[config.mk]
export PLATFORM = asap7
export DESIGN_NAME = trace_drain
export DESIGN_NICKNAME = d
export VERILOG_FILES = /design/src/rtl/trace_drain_pkg.sv /design/src/rtl/trace_word_serialiser.sv /design/src/rtl/trace_drain.sv
export SDC_FILE = /design/constraint.sdc
export NUM_CORES = 1
export LEC_CHECK = 0
export BUFFER_PORTS_ARGS = -buffer_cell BUFx2_ASAP7_75t_R
export CORE_MARGIN = 2
export CORE_UTILIZATION = 56
export CORNER = TC
export CTS_CLUSTER_SIZE = 25
export DETAILED_ROUTE_END_ITERATION = 10
export GPL_TIMING_DRIVEN = 0
export PLACE_DENSITY_LB_ADDON = 0.05
export SETUP_SLACK_MARGIN = 2.0
export SLEW_MARGIN = 20
export SYNTH_ARGS = -nofsm -noshare
export SYNTH_HDL_FRONTEND = slang
export SYNTH_SLANG_ARGS = --single-unit
[constraint.sdc]
# times in ps, capacitances in fF
create_clock -name clk -period 680 [get_ports clk]
set_input_delay 68 -clock clk [delete_from_list [all_inputs] [get_ports clk]]
set_output_delay 68 -clock clk [all_outputs]
set_load 2 [all_outputs]
[src/rtl/trace_drain_pkg.sv]
// Shared definitions for the trace drain: frame marker, FSM states and
// the payload word-count helper.
package trace_drain_pkg;

  localparam logic [7:0] SYNC_MARKER = 8'hA5;

  typedef enum logic [2:0] {
    IDLE,
    REQ,
    CAPTURE,
    HDR,
    PAY
  } drain_state_t;

  // Payload words needed to carry one trace element (ceiling division).
  function automatic int calc_n_words(input int trace_w, input int word_w);
    return (trace_w + word_w - 1) / word_w;
  endfunction

endpackage

[src/rtl/trace_word_serialiser.sv]
// Holds one captured trace element and presents it least-significant word
// first, with a word counter that flags the final payload word.
module trace_word_serialiser
  import trace_drain_pkg::*;
#(
  parameter int TRACE_WIDTH = 64,
  parameter int WORD_WIDTH  = 32
) (
  input  logic                   clk,
  input  logic                   rst,
  input  logic                   load,
  input  logic                   clear,
  input  logic                   shift,
  input  logic [TRACE_WIDTH-1:0] din,
  output logic [WORD_WIDTH-1:0]  word,
  output logic                   last
);

  localparam int N_WORDS = calc_n_words(TRACE_WIDTH, WORD_WIDTH);
  localparam int SR_W    = N_WORDS * WORD_WIDTH;
  localparam int CNT_W   = (N_WORDS > 1) ? $clog2(N_WORDS) : 1;
  localparam logic [CNT_W-1:0] LAST_IDX = CNT_W'(N_WORDS - 1);

  logic [SR_W-1:0]  sr;
  logic [CNT_W-1:0] cnt;

  // Load zero-padded element, shift out one word per accepted payload beat.
  always_ff @(posedge clk) begin
    if (!rst) begin
      sr  <= '0;
      cnt <= '0;
    end else begin
      if (load) begin
        sr <= SR_W'(din);
      end else if (shift) begin
        sr <= sr >> WORD_WIDTH;
      end
      if (clear) begin
        cnt <= '0;
      end else if (shift && !last) begin
        cnt <= cnt + CNT_W'(1);
      end
    end
  end

  assign word = sr[WORD_WIDTH-1:0];
  assign last = (cnt == LAST_IDX);

endmodule

[src/rtl/trace_drain.sv]
// Reader-side companion to the trace buffer: pops one element at a time
// and streams it as a header word plus payload words on valid/ready.
module trace_drain
  import trace_drain_pkg::*;
#(
  parameter type trace_output = int,
  parameter int  TRACE_WIDTH  = $bits(trace_output),
  parameter int  WORD_WIDTH   = 32
) (
  input  logic                   clk,
  input  logic                   rst,
  input  logic                   enable,
  input  logic                   data_present,
  input  logic [TRACE_WIDTH-1:0] trace_element_in,
  output logic                   data_request,
  output logic                   out_valid,
  input  logic                   out_ready,
  output logic [WORD_WIDTH-1:0]  out_data,
  output logic                   out_last,
  output logic                   busy
);

  localparam int SEQ_W = WORD_WIDTH - 8;

  drain_state_t          state;
  logic [SEQ_W-1:0]      seq;
  logic [WORD_WIDTH-1:0] pay_word;
  logic                  pay_last;
  logic                  load;
  logic                  hdr_fire;
  logic                  pay_fire;

  assign load     = (state == CAPTURE);
  assign hdr_fire = (state == HDR) && out_ready;
  assign pay_fire = (state == PAY) && out_ready;

  trace_word_serialiser #(
    .TRACE_WIDTH (TRACE_WIDTH),
    .WORD_WIDTH  (WORD_WIDTH)
  ) u_ser (
    .clk   (clk),
    .rst   (rst),
    .load  (load),
    .clear (hdr_fire),
    .shift (pay_fire),
    .din   (trace_element_in),
    .word  (pay_word),
    .last  (pay_last)
  );

  // Frame sequencer: pop, capture, header, payload; control outputs registered.
  always_ff @(posedge clk) begin
    if (!rst) begin
      state        <= IDLE;
      data_request <= 1'b0;
      out_valid    <= 1'b0;
      busy         <= 1'b0;
      seq          <= '0;
    end else begin
      case (state)
        IDLE: begin
          if (enable && data_present) begin
            state        <= REQ;
            data_request <= 1'b1;
            busy         <= 1'b1;
          end
        end
        REQ: begin
          state        <= CAPTURE;
          data_request <= 1'b0;
        end
        CAPTURE: begin
          state     <= HDR;
          out_valid <= 1'b1;
        end
        HDR: begin
          if (out_ready) begin
            state <= PAY;
          end
        end
        PAY: begin
          if (out_ready && pay_last) begin
            state     <= IDLE;
            out_valid <= 1'b0;
            busy      <= 1'b0;
            seq       <= seq + SEQ_W'(1);
          end
        end
        default: begin
          state        <= IDLE;
          data_request <= 1'b0;
          out_valid    <= 1'b0;
          busy         <= 1'b0;
        end
      endcase
    end
  end

  // Word mux: header in HDR, serialiser low word in PAY, zero otherwise.
  always_comb begin
    out_data = '0;
    out_last = 1'b0;
    case (state)
      HDR: out_data = {SYNC_MARKER, seq};
      PAY: begin
        out_data = pay_word;
        out_last = pay_last;
      end
      default: ;
    endcase
  end

endmodule

==> reports/metrics.csv <==
metric;value;unit
outcome;finished, final reports clean;
post-synth top area share;35.9;%
Max-Cap Viols;0;
Final Cycle Share;62.0;%
Ant. Diodes;0;
M2 WL;445;µm
DR vias;4119;
FF-to-FF Start;seq[6];
Crit Path Class;register to output pin;
wire per inst;2.15;µm
layout cell share with drive strength beyond 1;39.0;%
crit path cell chain;INVx1 -> OR3x1 -> BUFx2 -> BUFx3 -> BUFx3 -> OAI22x1 -> BUFx2;
#FFs+latches synth;63;
M3 Wirelength;566;µm
width of the die;13.6;µm
final setup margin;258;ps
Max-slew headroom;72.3;%
area of the core;87.2;µm²
slowest cell delay on critical path;69;ps
highest layer used for signal routing;M5;
Inst Count DP;537;
Initial DRT Pass Iterations;4;
area leader, netlist;DFFHQNx1;
synth top area cells;DFFHQNx1 36%, NOR2x1 8.4%, AND3x1 7.9%;
CTS tree;built;
Lkg Pwr;56.1;nW
gr usage total;7.82;%
Synth Instances;398;
Worst Min Path Start;trace_element_in[2];
WP data required;612;ps
Post-CTS Repair Setup Buffers;0;
register area;18.4;µm²
Layout area overhead;17.3;%
footprint of the multi-input gates;28.7;µm²
# H-tree levels;3;
post-synth net total;435;
Critical path origin;state[2];
full die area;184;µm²
post-synthesis sequential area ratio;35.9;%
row count;34;
HP Class;primary input to register;
Distinct cells, synth;31;
# DRC;0;
startpoint types;register;
Root Buffer;BUFx2;
global-route wire length before repair;1.86;mm
Critical Path AT;354;ps
largest net degree at the start of global routing;11;
dpl ws;333;ps
final setup TNS;0;ps
GR Overflow Total;0;
# setup viols final;0;
Post-synth top flop;DFFHQNx1;
I/O pin cnt;73;
vias per cell;7.45;
VDD IR-drop max;1.57;mV
final setup skew;5.72;ps
Commonest cells post-synth;63 x DFFHQNx1, 49 x NOR2x1, 46 x AND3x1, 34 x OA21x2, 32 x BUFx2;
GP Congestion;0.576;
Post-Syn Area per Cell;0.129;µm²
hold buffer count at CTS;0;
Crit Path Max Fanout;10;
worst-case clock buffer depth;2;
number of buffers added on ports;71;
DIE HEIGHT;13.6;µm
Layout fillers;507;
FMAX;2.37;GHz
Non-Filler Instances;553;
DRT iter0 DRCs;130;
initial core utilization;58.7;%
M4 routed wirelength;114;µm
vias in the first global route;3717;
HPWL after DPL;887;µm
worst slew pin tran;88.6;ps
Pwr Density;4070;mW/mm²
later-pin clock latency in the skew report;63;ps
CP max-delay cell;DFFHQNx1;
CTS Sinks;63;
Ys Warns;1;
Buf/Inv on CP;5;
most common cell in the synthesized netlist;DFFHQNx1;
Slew Limit Fails;0;
Clk pin slew, worst setup/hold paths;34;ps
WL final;1.19;mm
Critical Path Sink Type;output pin;
synthesized area;51.2;µm²
family with the most delay on the worst path;buffers and inverters;
CTS Buf Count;9;
fin crit period;422;ps
fin nets;517;
post-CTS resize count;0;
post-synthesis async set-or-reset flop share;0;%
RSZ-0062 raised after global routing;false;
number of routed nets with antenna violations;0;
Hold Violations, Final;0;
metrics by stage:
step           area, µm²  power, mW  util, %  hold WS, ps
2_1_floorplan       51.2      0.160        -         67.5
3_3_place_gp        58.4      0.168     66.9         70.0
3_5_place_dp        58.4      0.169     66.9         71.8
4_1_cts             60.1      0.245     68.9         34.0
5_1_grt             60.1      0.251     68.9         29.5
6_report            60.1      0.244     68.9         35.6
report_power, final:
part           internal (mW)  leakage [nW]  switching (mW)
sequential             0.118          13.9         0.00492
combinational         0.0184          40.2          0.0224
clock                 0.0414          2.05          0.0394
total                  0.178          56.1          0.0667
final timing paths:
kind         cells after the start       endpoint  slack, ps
max reg2reg                      5        seq[22]        396
min reg2reg                      2      u_ser.cnt         72
min                              3  u_ser.word[2]         36
max                              7   out_data[21]        258
final cells by class:
| type | count | area share [%] |
|---|---|---|
| Buffer | 41 | 5.68 |
| Multi-Input combinational cell | 278 | 47.8 |
| Clock buffer | 15 | 2.72 |
| Inverter | 16 | 1.17 |
| Timing Repair Buffer | 71 | 8.62 |
| Tap cell | 68 | 3.30 |
| Sequential cell | 63 | 30.6 |
| Clock inverter | 1 | 0.121 |
per-layer routing:
| metal | vias to the layer above | global-route usage [%] |
|---|---|---|
| M1 | 1596 | - |
| M5 | 0 | 2.69 |
| M3 | 267 | 14.8 |
| M7 | - | 0 |
| M2 | 2189 | 17.5 |
| M4 | 67 | 3.30 |
| M6 | 0 | 0 |
worst reg2reg max path, stage by stage (launching register included):
cell	delay, ps
DFFHQNx1	79
OR4x2	67
OR5x1	55
BUFx6f	24
OR3x1	32
AOI21x1	13
sequential cells by signal, indices dropped and copies added, names as in the netlist:
signal / flops
u_ser.word: 32
seq: 24
state: 3
busy: 1
data_request: 1
out_valid: 1
u_ser.cnt: 1
placed cells by master (no fill, tap or decap), drive strengths merged:
master / count
AND2: 10
NAND2: 5
INV: 17
OR3: 20
OA211: 3
OR2: 4
OR5: 5
OR4: 21
XNOR2: 2
AND5: 8
AO21: 13
OAI21: 14
AOI21: 1
NOR3: 5
NAND3: 2
NOR2: 49
OA31: 1
AO31: 1
DFFHQN: 63
OA21: 34
XOR2: 1
AND4: 3
AO32: 2
BUF: 127
OAI22: 26
AND3: 48
cells by family (layout without fill, tap and decap cells):
group	Yosys count	in the layout	synth area share [%]
and+or+nand+nor	180	180	33.3
DFF	63	63	35.9
AOI/OAI and AO/OA	95	95	21.9
buffers and inverters	57	144	8.03
xor gates and xnor gates	3	3	0.940
Note: power is estimated with default switching activity, not from simulation.
